===== src/rtl/regfile_ctrl_pkg.sv =====
// -----------------------------------------------------------------------------
// regfile_ctrl_pkg
// Shared definitions for the register-file controller:
//   - opcode encodings (3-bit op field carried with each handshake)
//   - controller state enumeration
//   - small decode helper used by the controller
// Optional build macro consumed by the controller: RFC_SATURATE_EN
// -----------------------------------------------------------------------------
package regfile_ctrl_pkg;

  // Opcode encodings
  localparam logic [2:0] OP_WRITE_SEQ  = 3'd0;
  localparam logic [2:0] OP_WRITE_ZERO = 3'd1;
  localparam logic [2:0] OP_READ_K     = 3'd2;
  localparam logic [2:0] OP_WRITE_K    = 3'd3;
  localparam logic [2:0] OP_ADD        = 3'd4;
  localparam logic [2:0] OP_SUB        = 3'd5;
  localparam logic [2:0] OP_AND        = 3'd6;
  localparam logic [2:0] OP_XOR        = 3'd7;

  // Controller states: IDLE accepts ops, ALU_EX is the single execute cycle
  typedef enum logic [0:0] {
    IDLE   = 1'b0,
    ALU_EX = 1'b1
  } state_e;

  // All ALU opcodes live in the upper half of the encoding space
  function automatic logic isAluOp(input logic [2:0] opc);
    return opc[2];
  endfunction

endpackage : regfile_ctrl_pkg


===== src/rtl/regfile_mem.sv =====
// -----------------------------------------------------------------------------
// regfile_mem
// DEPTH x DATA_W register storage (DEPTH = 2**ADDR_W).
//   clk      : clock, writes and clears on posedge
//   rst_n    : synchronous active-low reset, clears every entry
//   we       : write enable
//   waddr    : write address
//   wdata    : write data
//   raddrA   : read port A address  -> rdataA (combinational)
//   raddrB   : read port B address  -> rdataB (combinational)
// -----------------------------------------------------------------------------
module regfile_mem #(
  parameter int DATA_W = 5,
  parameter int ADDR_W = 2
) (
  input  logic              clk,
  input  logic              rst_n,
  input  logic              we,
  input  logic [ADDR_W-1:0] waddr,
  input  logic [DATA_W-1:0] wdata,
  input  logic [ADDR_W-1:0] raddrA,
  output logic [DATA_W-1:0] rdataA,
  input  logic [ADDR_W-1:0] raddrB,
  output logic [DATA_W-1:0] rdataB
);

  localparam int DEPTH = 1 << ADDR_W;

  logic [DATA_W-1:0] memR [DEPTH];

  // Storage update: reset clears all entries, otherwise single write port
  always_ff @(posedge clk) begin
    if (!rst_n) begin
      for (int i = 0; i < DEPTH; i++) begin
        memR[i] <= {DATA_W{1'b0}};
      end
    end else if (we) begin
      memR[waddr] <= wdata;
    end
  end

  // Two asynchronous read ports
  always_comb begin
    rdataA = memR[raddrA];
    rdataB = memR[raddrB];
  end

endmodule : regfile_mem


===== src/rtl/regfile_ctrl_fsm.sv =====
// -----------------------------------------------------------------------------
// regfile_ctrl_fsm
// Register-file controller. Accepts one opcode per valid/ready handshake and
// performs sequential writes, indexed writes, indexed reads or two-cycle
// accumulator ALU ops (R0 <= R0 op Rk) on an internal register file.
//
// Ports:
//   clk            : clock
//   rst_n          : synchronous active-low reset
//   op_valid       : op/k/data_in valid this cycle
//   op_ready       : controller can accept (IDLE and not in reset)
//   op             : 3-bit opcode (see regfile_ctrl_pkg)
//   k              : index operand
//   data_in        : write data
//   data_out       : registered result / write echo
//   data_out_valid : one-cycle pulse when data_out updates
//   count_out      : sequential write pointer
//   ra / wa        : last read / write address
//   wr_en          : one-cycle pulse marking a register-file write
//   carry          : carry (ADD) / borrow (SUB) of the last add/sub
//   full           : sequential pointer status
//
// Build macro RFC_SATURATE_EN:
//   defined   - count_out saturates at DEPTH-1; full sticks once entry DEPTH-1
//               has been written sequentially; later WRITE_SEQ ops are
//               accepted but dropped.
//   undefined - count_out wraps; full pulses for the cycle after the wrap.
// -----------------------------------------------------------------------------
module regfile_ctrl_fsm
  import regfile_ctrl_pkg::*;
#(
  parameter int DATA_W = 5,
  parameter int ADDR_W = 2
) (
  input  logic              clk,
  input  logic              rst_n,
  input  logic              op_valid,
  output logic              op_ready,
  input  logic [2:0]        op,
  input  logic [ADDR_W-1:0] k,
  input  logic [DATA_W-1:0] data_in,
  output logic [DATA_W-1:0] data_out,
  output logic              data_out_valid,
  output logic [ADDR_W-1:0] count_out,
  output logic [ADDR_W-1:0] ra,
  output logic [ADDR_W-1:0] wa,
  output logic              wr_en,
  output logic              carry,
  output logic              full
);

  localparam logic [ADDR_W-1:0] ADDR_ZERO = {ADDR_W{1'b0}};
  localparam logic [ADDR_W-1:0] ADDR_MAX  = {ADDR_W{1'b1}};
  localparam logic [ADDR_W-1:0] ADDR_ONE  = ADDR_W'(1);

  // Registered state and outputs
  state_e            stateR;
  logic [ADDR_W-1:0] countR, raR, waR;
  logic [DATA_W-1:0] dataOutR;
  logic              dataValidR, wrEnR, carryR, fullR;
  // Latched ALU operands and opcode
  logic [DATA_W-1:0] aR, bR;
  logic [2:0]        opR;

  // Next-state values
  state_e            stateNextS;
  logic [ADDR_W-1:0] countNextS, raNextS, waNextS;
  logic [DATA_W-1:0] dataOutNextS;
  logic              dataValidNextS, wrEnNextS, carryNextS, fullNextS;
  logic [DATA_W-1:0] aNextS, bNextS;
  logic [2:0]        opNextS;

  // Register-file port signals
  logic              memWeS;
  logic [ADDR_W-1:0] memWaddrS;
  logic [DATA_W-1:0] memWdataS;
  logic [DATA_W-1:0] rf0S, rfKS;

  // ALU datapath; bit DATA_W of sum/diff is carry/borrow
  logic [DATA_W:0]   sumS, diffS;
  logic              acceptS;

  regfile_mem #(
    .DATA_W (DATA_W),
    .ADDR_W (ADDR_W)
  ) uMem (
    .clk    (clk),
    .rst_n  (rst_n),
    .we     (memWeS),
    .waddr  (memWaddrS),
    .wdata  (memWdataS),
    .raddrA (ADDR_ZERO),
    .rdataA (rf0S),
    .raddrB (k),
    .rdataB (rfKS)
  );

  // Handshake: ready only in IDLE and outside reset
  always_comb begin
    op_ready = (stateR == IDLE) && rst_n;
    acceptS  = op_valid && op_ready;
  end

  // ALU arithmetic on latched operands, one extra bit for carry/borrow
  always_comb begin
    sumS  = {1'b0, aR} + {1'b0, bR};
    diffS = {1'b0, aR} - {1'b0, bR};
  end

  // Next-state, register-file write and output decode
  always_comb begin
    stateNextS     = stateR;
    countNextS     = countR;
    raNextS        = raR;
    waNextS        = waR;
    dataOutNextS   = dataOutR;
    dataValidNextS = 1'b0;
    wrEnNextS      = 1'b0;
    carryNextS     = carryR;
    aNextS         = aR;
    bNextS         = bR;
    opNextS        = opR;
    memWeS         = 1'b0;
    memWaddrS      = countR;
    memWdataS      = data_in;
`ifdef RFC_SATURATE_EN
    fullNextS      = fullR;
`else
    // Wrap mode: full is a single-cycle pulse
    fullNextS      = 1'b0;
`endif

    case (stateR)
      IDLE: begin
        if (acceptS) begin
          if (isAluOp(op)) begin
            // Capture operands now; the write happens in ALU_EX
            raNextS    = k;
            aNextS     = rf0S;
            bNextS     = rfKS;
            opNextS    = op;
            stateNextS = ALU_EX;
          end else begin
            case (op)
              OP_WRITE_SEQ: begin
`ifdef RFC_SATURATE_EN
                if (!fullR) begin
                  memWeS         = 1'b1;
                  memWaddrS      = countR;
                  waNextS        = countR;
                  dataOutNextS   = data_in;
                  wrEnNextS      = 1'b1;
                  dataValidNextS = 1'b1;
                  if (countR == ADDR_MAX) begin
                    fullNextS = 1'b1;
                  end else begin
                    countNextS = countR + ADDR_ONE;
                  end
                end else begin
                  // Pointer exhausted: op is consumed with no effect
                  countNextS = countR;
                end
`else
                memWeS         = 1'b1;
                memWaddrS      = countR;
                waNextS        = countR;
                dataOutNextS   = data_in;
                wrEnNextS      = 1'b1;
                dataValidNextS = 1'b1;
                countNextS     = countR + ADDR_ONE;
                fullNextS      = (countR == ADDR_MAX);
`endif
              end
              OP_WRITE_ZERO: begin
                memWeS         = 1'b1;
                memWaddrS      = ADDR_ZERO;
                waNextS        = ADDR_ZERO;
                dataOutNextS   = data_in;
                wrEnNextS      = 1'b1;
                dataValidNextS = 1'b1;
              end
              OP_READ_K: begin
                raNextS        = k;
                waNextS        = ADDR_ZERO;
                dataOutNextS   = rfKS;
                dataValidNextS = 1'b1;
              end
              OP_WRITE_K: begin
                memWeS         = 1'b1;
                memWaddrS      = k;
                waNextS        = k;
                dataOutNextS   = data_in;
                wrEnNextS      = 1'b1;
                dataValidNextS = 1'b1;
              end
              default: begin
                stateNextS = IDLE;
              end
            endcase
          end
        end else begin
          stateNextS = IDLE;
        end
      end

      ALU_EX: begin
        case (opR)
          OP_ADD: begin
            memWdataS  = sumS[DATA_W-1:0];
            carryNextS = sumS[DATA_W];
          end
          OP_SUB: begin
            memWdataS  = diffS[DATA_W-1:0];
            carryNextS = diffS[DATA_W];
          end
          OP_AND: begin
            memWdataS = aR & bR;
          end
          OP_XOR: begin
            memWdataS = aR ^ bR;
          end
          default: begin
            memWdataS = aR;
          end
        endcase
        memWeS         = 1'b1;
        memWaddrS      = ADDR_ZERO;
        waNextS        = ADDR_ZERO;
        dataOutNextS   = memWdataS;
        wrEnNextS      = 1'b1;
        dataValidNextS = 1'b1;
        stateNextS     = IDLE;
      end

      default: begin
        stateNextS = IDLE;
      end
    endcase
  end

  // State and output registers with synchronous active-low reset
  always_ff @(posedge clk) begin
    if (!rst_n) begin
      stateR     <= IDLE;
      countR     <= ADDR_ZERO;
      raR        <= ADDR_ZERO;
      waR        <= ADDR_ZERO;
      dataOutR   <= {DATA_W{1'b0}};
      dataValidR <= 1'b0;
      wrEnR      <= 1'b0;
      carryR     <= 1'b0;
      fullR      <= 1'b0;
      aR         <= {DATA_W{1'b0}};
      bR         <= {DATA_W{1'b0}};
      opR        <= 3'd0;
    end else begin
      stateR     <= stateNextS;
      countR     <= countNextS;
      raR        <= raNextS;
      waR        <= waNextS;
      dataOutR   <= dataOutNextS;
      dataValidR <= dataValidNextS;
      wrEnR      <= wrEnNextS;
      carryR     <= carryNextS;
      fullR      <= fullNextS;
      aR         <= aNextS;
      bR         <= bNextS;
      opR        <= opNextS;
    end
  end

  // Output mapping
  always_comb begin
    data_out       = dataOutR;
    data_out_valid = dataValidR;
    count_out      = countR;
    ra             = raR;
    wa             = waR;
    wr_en          = wrEnR;
    carry          = carryR;
    full           = fullR;
  end

endmodule : regfile_ctrl_fsm


===== config.mk =====
export PLATFORM = asap7
export DESIGN_NAME = regfile_ctrl_fsm
export DESIGN_NICKNAME = d
export VERILOG_FILES = /design/src/rtl/regfile_ctrl_pkg.sv /design/src/rtl/regfile_mem.sv /design/src/rtl/regfile_ctrl_fsm.sv
export SDC_FILE = /design/constraint.sdc
export NUM_CORES = 1
export LEC_CHECK = 0
export BUFFER_PORTS_ARGS = -buffer_cell BUFx2_ASAP7_75t_R
export CORE_ASPECT_RATIO = 0.6
export CORE_UTILIZATION = 45
export CORNER = BC
export CTS_CLUSTER_SIZE = 40
export DETAILED_ROUTE_END_ITERATION = 12
export PLACE_DENSITY = 0.65
export SLEW_MARGIN = 20
export SYNTH_ARGS = -nofsm -noshare
export SYNTH_HDL_FRONTEND = slang
export SYNTH_HIERARCHICAL = 1
export SYNTH_MINIMUM_KEEP_SIZE = 0
export SYNTH_SLANG_ARGS = --single-unit

===== constraint.sdc =====
# times in ps, capacitances in fF
create_clock -name clk -period 370 [get_ports clk]
set_input_delay 18.5 -clock clk [delete_from_list [all_inputs] [get_ports clk]]
set_output_delay 18.5 -clock clk [all_outputs]
set_load 2 [all_outputs]

## Yosys cells after proc, flatten, opt, wreduce, memory -nomap -nowiden

Memories as Yosys holds them, arrays and structs flattened. A register that Yosys moved wholly into a read port is not among the register bits.
Cells that the tools add are included.

| cells by class | value |
|---|---|
| add/subtract/negate cells | 3 |
| $mul | 0 |
| div/mod/pow operators | 0 |
| magnitude comparators | 0 |
| equality and inequality tests | 12 |
| shift operators | 0 |
| multiplexer cells | 35 |
| bitwise operators | 7 |
| reduce and logical (&&, ||, !) cells | 17 |

Operator list:

| cell | number |
|---|---|
| $mux W5 | 4 |
| $pmux W5 S2 | 2 |
| $pmux W5 S4 | 1 |
| $mux W2 | 7 |
| $mux W1 | 13 |
| $eq A3 B3 Y1 const B | 4 |
| $pmux W2 S2 | 3 |
| $reduce_and A3 Y1 | 4 |
| $reduce_or A5 Y1 | 2 |
| $pmux W1 S2 | 4 |
| $add A5 B5 Y6 | 1 |
| $eq A3 B2 Y1 const B | 2 |
| $pmux W2 S3 | 1 |
| $sub A5 B5 Y6 | 1 |
| $and A5 B5 Y5 | 1 |
| $not A1 Y1 | 5 |
| $xor A5 B5 Y5 | 1 |
| $ne A2 B2 Y1 const B | 2 |
| $ne A4 B2 Y1 const B | 1 |
| $reduce_and A4 Y1 | 1 |
| $reduce_bool A2 Y1 | 2 |
| $reduce_or A4 Y1 | 1 |
| $eq A3 B1 Y1 const B | 1 |
| $logic_not A3 Y1 | 1 |
| 8 further kinds | 9 |

| word-level totals | value |
|---|---|
| register bits | 24 |
| bits in latches | 0 |
| RAM bits | 20 |
| memory bits (read-only) | 0 |
| output and inout port bits | 16 |
| memories | 1 |

Memory list:

| memory | words | width | rd ports | clocked after Yosys merged registers in | wr ports | line | source |
|---|---|---|---|---|---|---|---|
| uMem.memR | 4 | 5 | 2 | 1 | 4 | regfile_mem.sv:29 | `logic [DATA_W-1:0] memR [DEPTH];` |

## Logic depth before layout (Yosys ltp)

Gate-level depths: netlist of the first run.

| logic depth | value |
|---|---|
| depth after elaboration | 11 |
| gate-level depth with buffers | 15 |

## By module

Netlist of the first run, hierarchy kept.

By module, submodules not included:

| module | instances | cells an instance | area an instance (um^2) |
|---|---|---|---|
| regfile_ctrl_fsm | 1 | 247 | 29.422 |
| regfile_mem | 1 | 169 | 18.560 |

## Least setup slack after synthesis of the first run

No wires, ideal clock.

| timing path | value |
|---|---|
| path kind | register to register |
| from | register aR[1], read port of uMem.memR |
| to | memory uMem.memR[1][4] |
| setup time | 15.1 ps |
| data arrival time | 290.3 ps |
| setup slack | 64.5 ps |
| stages on the path, launching flop included | 15 |
| period minus slack after synthesis | 305.5 ps |
| cell sequence | DFFHQNx1 INVx1 MAJx2 AO21x1 OAI21x1 FAx1 FAx1 INVx1 AO33x2 AOI211x1 NAND2x1 OA22x2 AND2x2 AND4x1 AO21x1 |

RTL lines:

| element | line | source |
|---|---|---|
| start: declaration | regfile_ctrl_fsm.sv:62 | `logic [DATA_W-1:0] aR, bR;` |
| end: declaration | regfile_mem.sv:29 |  |

==> results of run 1 <==
metal layers:
layer  wire, µm  vias up  global-route usage [%]  part of all wire (%)
M1            -     1434                       -                     -
M2          490     2001                    24.6                    47
M3          421      243                    13.6                    40
M4          128       19                    2.62                    12
M5           12        0                    1.39                   1.1
M6            0        0                       0                     0
M7            0        -                       0                     0
registers in the layout (all words and copies together) (netlist names):
signal / flops
wa: 2
full: 1
ra: 2
carry: 1
uMem/memR: 20
aR: 5
bR: 5
opR: 3
stateR: 1
data_out_valid: 1
count_out: 2
data_out: 5
wr_en: 1
timing repair:
action | 4_1_cts | 5_1_grt
endpoints found under the hold margin | 1 | 0
hold buffers | 1 | 0
endpoints found under the setup margin | 0 | 0
worst max path at each step:
stage / end / slack, ps / cells after the start
after floorplan: uMem/memR[1][4] / 65 / 14
after global placement: uMem/memR[0][4] / 52 / 14
after detailed placement: uMem/memR[1][4] / 49 / 14
after CTS: uMem/memR[1][4] / 52 / 14
after global routing: uMem/memR[1][4] / 37 / 14
final: uMem/memR[1][4] / 51 / 14
area by class of cell:
cell class | instances | area (µm²) | share of cell area [%]
multi-input cells | 280 | 28.6 | 55.9
clock inverters | 1 | 0.0729 | 0.143
well taps | 58 | 1.69 | 3.31
tie cells | 8 | 0.350 | 0.685
flip-flops and latches | 49 | 14.3 | 28.0
clock buffers | 7 | 1.06 | 2.08
repair buffers | 31 | 2.29 | 4.48
inverters | 62 | 2.76 | 5.39
Yosys cell counts, types with 4 or more instances:
cell       n
INVx1     59
AO21x1    55
DFFHQNx1  49
OA211x2   35
AND2x2    31
NOR2x1    25
NAND2x1   24
AND4x1    16
OA21x2    15
OR2x2     15
BUFx2     13
AND3x1    12
OR3x1      9
BUFx6f     7
AO32x1     6
FAx1       5
BUFx3      4
MAJx2      4
OAI21x1    4
XNOR2x2    4
through the flow:
stage	total power (W)	hold WS (ps)	util, %	worst slack [ps]	instances
6_report	0.000449	2.47	49.1	51.2	496
2_1_floorplan	0.000297	29.6	-	64.5	423
4_1_cts	0.000449	2.58	49.1	51.7	496
3_5_place_dp	0.000307	38.1	48.0	49.0	487
5_1_grt	0.000459	1.66	49.1	37.2	496
3_3_place_gp	0.000307	37.0	48.0	52.0	487
kinds of logic after synthesis:
logic type	after synthesis	synth area share (%)
simple gates	137	25.9
flops	49	29.8
buf+inv	86	10.6
fa+ha+maj	9	3.22
other cells	1	0.0912
xor+xnor	8	2.70
compound gates	126	27.7
worst max-delay path: cells and delay by family, from the launching register on:
family / cells / cell delay, ps
and+or+nand+nor: 3 / 52
adders and majority gates: 3 / 84
DFF: 1 / 50
AOI/OAI and AO/OA: 6 / 89
buffers and inverters: 2 / 35
power groups by stage:
stage               clock [W]  combinational [W]  sequential (W)
floorplan                   0          0.0000769        0.000220
global placement            0          0.0000841        0.000223
detailed placement          0          0.0000841        0.000223
CTS                  0.000149          0.0000846        0.000215
global route         0.000154          0.0000892        0.000216
finish               0.000149          0.0000853        0.000215
==> impl_results.md, run 1 <==
- Status: completed
- Crit Path Class: reg2reg
- Antenna Violating Nets Remaining: 0
- Dpl cell area: 49.9 µm²
- FF-to-FF End: uMem/memR[1][4]
- Mapped Area: 48.0 µm²
- Critical-path maximum fanout: 5
- DR WL/cell: roughly 2.1 µm
- Hold Path Depth: 2
- Sw Share: between 20% and 30%
- Min-delay src: k[0]
- Port bufs: 28
- Synth area leaders: DFFHQNx1 30%, AO21x1 10%, OA211x2 8.5%
- Async SR Flop Fraction: 0%
- Post-route cell area: approximately 50 µm²
- Yosys top cell area share: 29.8%
- Slowest cell on the critical path: DFFHQNx1
- Vias in the first global route: around 3.3k
- R2r worst-path depth: 14
- Unique masters post-synth: 36
- CTS sink cnt: 49
- Ys flop type: DFFHQNx1
- P_leak: about 35 nW
- Seq cells post-synth: ~50
- Via Count: ~3.7k
- Cell chain of the critical path: INVx1 > MAJx2 > AO21x1 > OAI21x1 > FAx1 > FAx1 > INVx1 > AO33x2 > AOI211x1 > NAND2x1 > OA22x2 > AND2x2 > AND4x1 > AO21x1
- Final Critical Period: 319 ps
- Critical path's largest stage delay: between 40 and 50 ps
- Clock latency at the later pin of the worst-skew pair: around 45 ps
- Final wirelength: approximately 1.1 mm
- Largest net degree at the start of global routing: 30
- Area leader, netlist: DFFHQNx1
- Hold Vio Cnt, Final: 0
- Max Root-Sink Buffers: 2
- Most common cell after layout, fill and taps aside: INVx1
- Reg2reg setup slack: around 51 ps
- Max Slew Vio Count: 0
- Sequential fraction of the synthesis area: between 20 and 30%
- Die W: 15.3 µm
- Iter 0 DRT Violations: around 120
- Combinational power share: between 10% and 20%
- Yosys Warn Count: 33
- CTS tree: done
- Critical path launch point type: flip-flop
- Reg-to-reg startpoint: aR[1]
- Tot GR Track Use: ~8.6%
- Row count: 29
- DR DRC count: 0
- Gpl congestion: roughly 0.57
- Total die area: roughly 150 µm²
- Crit path from: aR[1]
- First drt pass iteration count: 3
- Nets: 455
- Worst slew pin tran: a little over 100 ps
- # fillers: between 500 and 600
- Cells after Synth: about 420
- Share of cells above drive strength 1: approximately 36%
- Starting Density: between 40 and 50%
- Skew final: just under 4 ps
- Core area: around 100 µm²
- Kind of end point of the critical path: flip-flop
- Post-CTS sizing: 0
- Hold WC Path Type: in2reg
- Worst Hold Endpoint: ra[0]
- Setup TNS: 0 ps
- WP data required: 408 ps
- Num CTS Buffers: 5
- Slew HR: around 69%
- Sequential power share: about 48%
- Most frequent cells in the layout: 59 x INVx1, 55 x AO21x1, 49 x DFFHQNx1
- Final setup vio count: 0
- P&R area growth vs syn: 6.47%
- Pint: about 0.00032 W
- Switching pwr: ~0.00013 W
- Fmax: 3140 MHz
- Post-detail-place hpwl: approximately 790 µm
- Reg clk slew, reported paths: 22 ps
- Root Buffer Master: BUFx4
- Diodes inserted: 0
- Crit share post-route: 86.2%
- Mean Syn Cell Area: 0.115 µm²
- Io pins: 29
- Worst Path Arrival: ~360 ps
- Power Density: roughly 8800 mW/mm²
- MaxCap Viol Count: 0
- First-pass GRT wire length: ~1.7 mm
- Post-CTS Setup Bufs: 0
- H-tree levels: 2
- Worst VDD drop: between 2 and 3 mV
- Vias per std cell: 7.45
- Proportion of power drawn by the clock network: around a third
- Gr ovfl total: 0
- RSZ-0062 raised after global routing: false
- Die height: 10.0 µm
(Power assumes the default switching activity.)
==> run 2, diff against run 1 <==
Settings changed: HOLD_SLACK_MARGIN set to 12.0.
==> run 2 against run 1 <==
  * Register-to-register slack barely moved
  * Wire length grew 0.28%
  * Highest routed layer unchanged
  * Sequential share of layout area fell by 0.28 points
==> impl_results.md, run 2 (synthesized netlist as in run 1, its figures left out) <==
- Status: completed
- Hold WC Path Type: in2reg
- Gr ovfl total: 0
- Core area: 104 µm²
- CTS tree: done
- Hold Vio Cnt, Final: 0
- Io pins: 29
- First drt pass iteration count: 3
- Row count: 29
- Clock latency at the later pin of the worst-skew pair: 45 ps
- Nets: ~460
- Kind of end point of the critical path: flip-flop
- Setup ws final: slightly above 50 ps
- MaxCap Viol Count: 0
- Final Critical Period: ~320 ps
- Final setup vio count: 0
- First-pass GRT wire length: between 1.5 and 2 mm
- Reg2reg setup slack: between 50 and 60 ps
- Via Count: ~3.7k
- Vias per std cell: around 7.4
- Max FFs per register: 20
- Post-detail-place hpwl: roughly 790 µm
- Crit Path Class: reg2reg
- Num CTS Buffers: 5
- Power Density: between 8000 and 9000 mW/mm²
- Starting Density: 46.1%
- WP data required: slightly above 400 ps
- Largest net degree at the start of global routing: 30
- Port bufs: 28
- DR WL/cell: 2.10 µm
- Slew HR: roughly 69%
- Total die area: ~150 µm²
- Vias in the first global route: roughly 3.3k
- Worst VDD drop: 2.60 mV
- Max Root-Sink Buffers: 2
- Skew final: around 3.6 ps
- Critical-path maximum fanout: 5
- Most frequent cells in the layout: 59 x INVx1, 55 x AO21x1, 49 x DFFHQNx1
- Most common cell after layout, fill and taps aside: INVx1
- Root Buffer Master: BUFx4
- Tot GR Track Use: about 8.7%
- Share of cells above drive strength 1: 36.6%
- RSZ-0062 raised after global routing: false
- Diodes inserted: 0
- Die W: approximately 15 µm
- P&R area growth vs syn: 7.54%
- Post-CTS sizing: 0
- Worst slew pin tran: about 99 ps
- Max Slew Vio Count: 0
- # fillers: between 500 and 600
- Setup TNS: 0 ps
- DR DRC count: 0
- Power Total: 0.000451 W
- Fin util: slightly below 50%
- Worst Path Arrival: approximately 360 ps
- Pre-CTS setup slack: 49.0 ps
- Die height: roughly 10 µm
- Antenna Violating Nets Remaining: 0
- Iter 0 DRT Violations: 125
- Crit share post-route: 86.2%
- P_leak: approximately 35 nW
- Biggest register: uMem/memR
- Gpl congestion: 0.573
- Critical path launch point type: flip-flop
- Fmax: roughly 3100 MHz
- Final wirelength: 1.06 mm
- Reg clk slew, reported paths: around 23 ps
- H-tree levels: 2
- CTS sink cnt: 49
## run 2: changes by cell type in the layout (fill, tap and decap cells not counted)
cell / delta
BUFx2: +7
## run 2: path summary, 6_finish.rpt
path | startpoint | to | depth (start not counted)
max | aR[1] | uMem/memR[1][4] | 14
min | op_valid | data_out_valid | 4
max reg2reg | aR[1] | uMem/memR[1][4] | 14
min reg2reg | count_out[1] | full | 1
## run 2: layout make-up
cell class | count | area [µm²] | area share (%)
tap | 58 | 1.69 | 3.28
sequential | 49 | 14.3 | 27.7
multi-input combinational | 280 | 28.6 | 55.4
tie | 8 | 0.350 | 0.678
timing repair buffer | 38 | 2.80 | 5.43
inverter | 62 | 2.76 | 5.34
clock inverter | 1 | 0.0729 | 0.141
clock buffer | 7 | 1.06 | 2.06
## run 2: power breakdown
group          internal [W]  switching [W]
clock network     0.0000764      0.0000719
logic             0.0000409      0.0000460
registers          0.000207     0.00000817
total              0.000324       0.000126
## run 2: repair_timing
item	CTS	global route
setup buffers	0	0
endpoints found under the hold margin	7	0
hold buffers	8	0
## run 2: critical path: stages, from the launching register on
cell and delay, ps:
DFFHQNx1 50, INVx1 26, MAJx2 25, AO21x1 14, OAI21x1 11, FAx1 23, FAx1 36, INVx1 9
AO33x2 22, AOI211x1 13, NAND2x1 12, OA22x2 18, AND2x2 17, AND4x1 22, AO21x1 12
## run 2: per-layer routing
| layer | wire length [µm] | track usage (%) | vias to the layer above |
|---|---|---|---|
| M6 | 0 | 0 | 0 |
| M2 | 496 | 24.6 | 2024 |
| M4 | 120 | 2.54 | 19 |
| M5 | 11 | 1.33 | 0 |
| M1 | - | - | 1448 |
| M3 | 427 | 13.8 | 216 |
| M7 | 0 | 0 | - |
## run 2: through the flow
stage	area [µm²]	hold WS [ps]	cells
6_report	51.6	13.3	503
5_1_grt	51.6	13.5	503
4_1_cts	51.6	13.9	503
3_5_place_dp	49.9	38.1	487
3_3_place_gp	49.9	37.0	487
2_1_floorplan	48.3	29.6	423
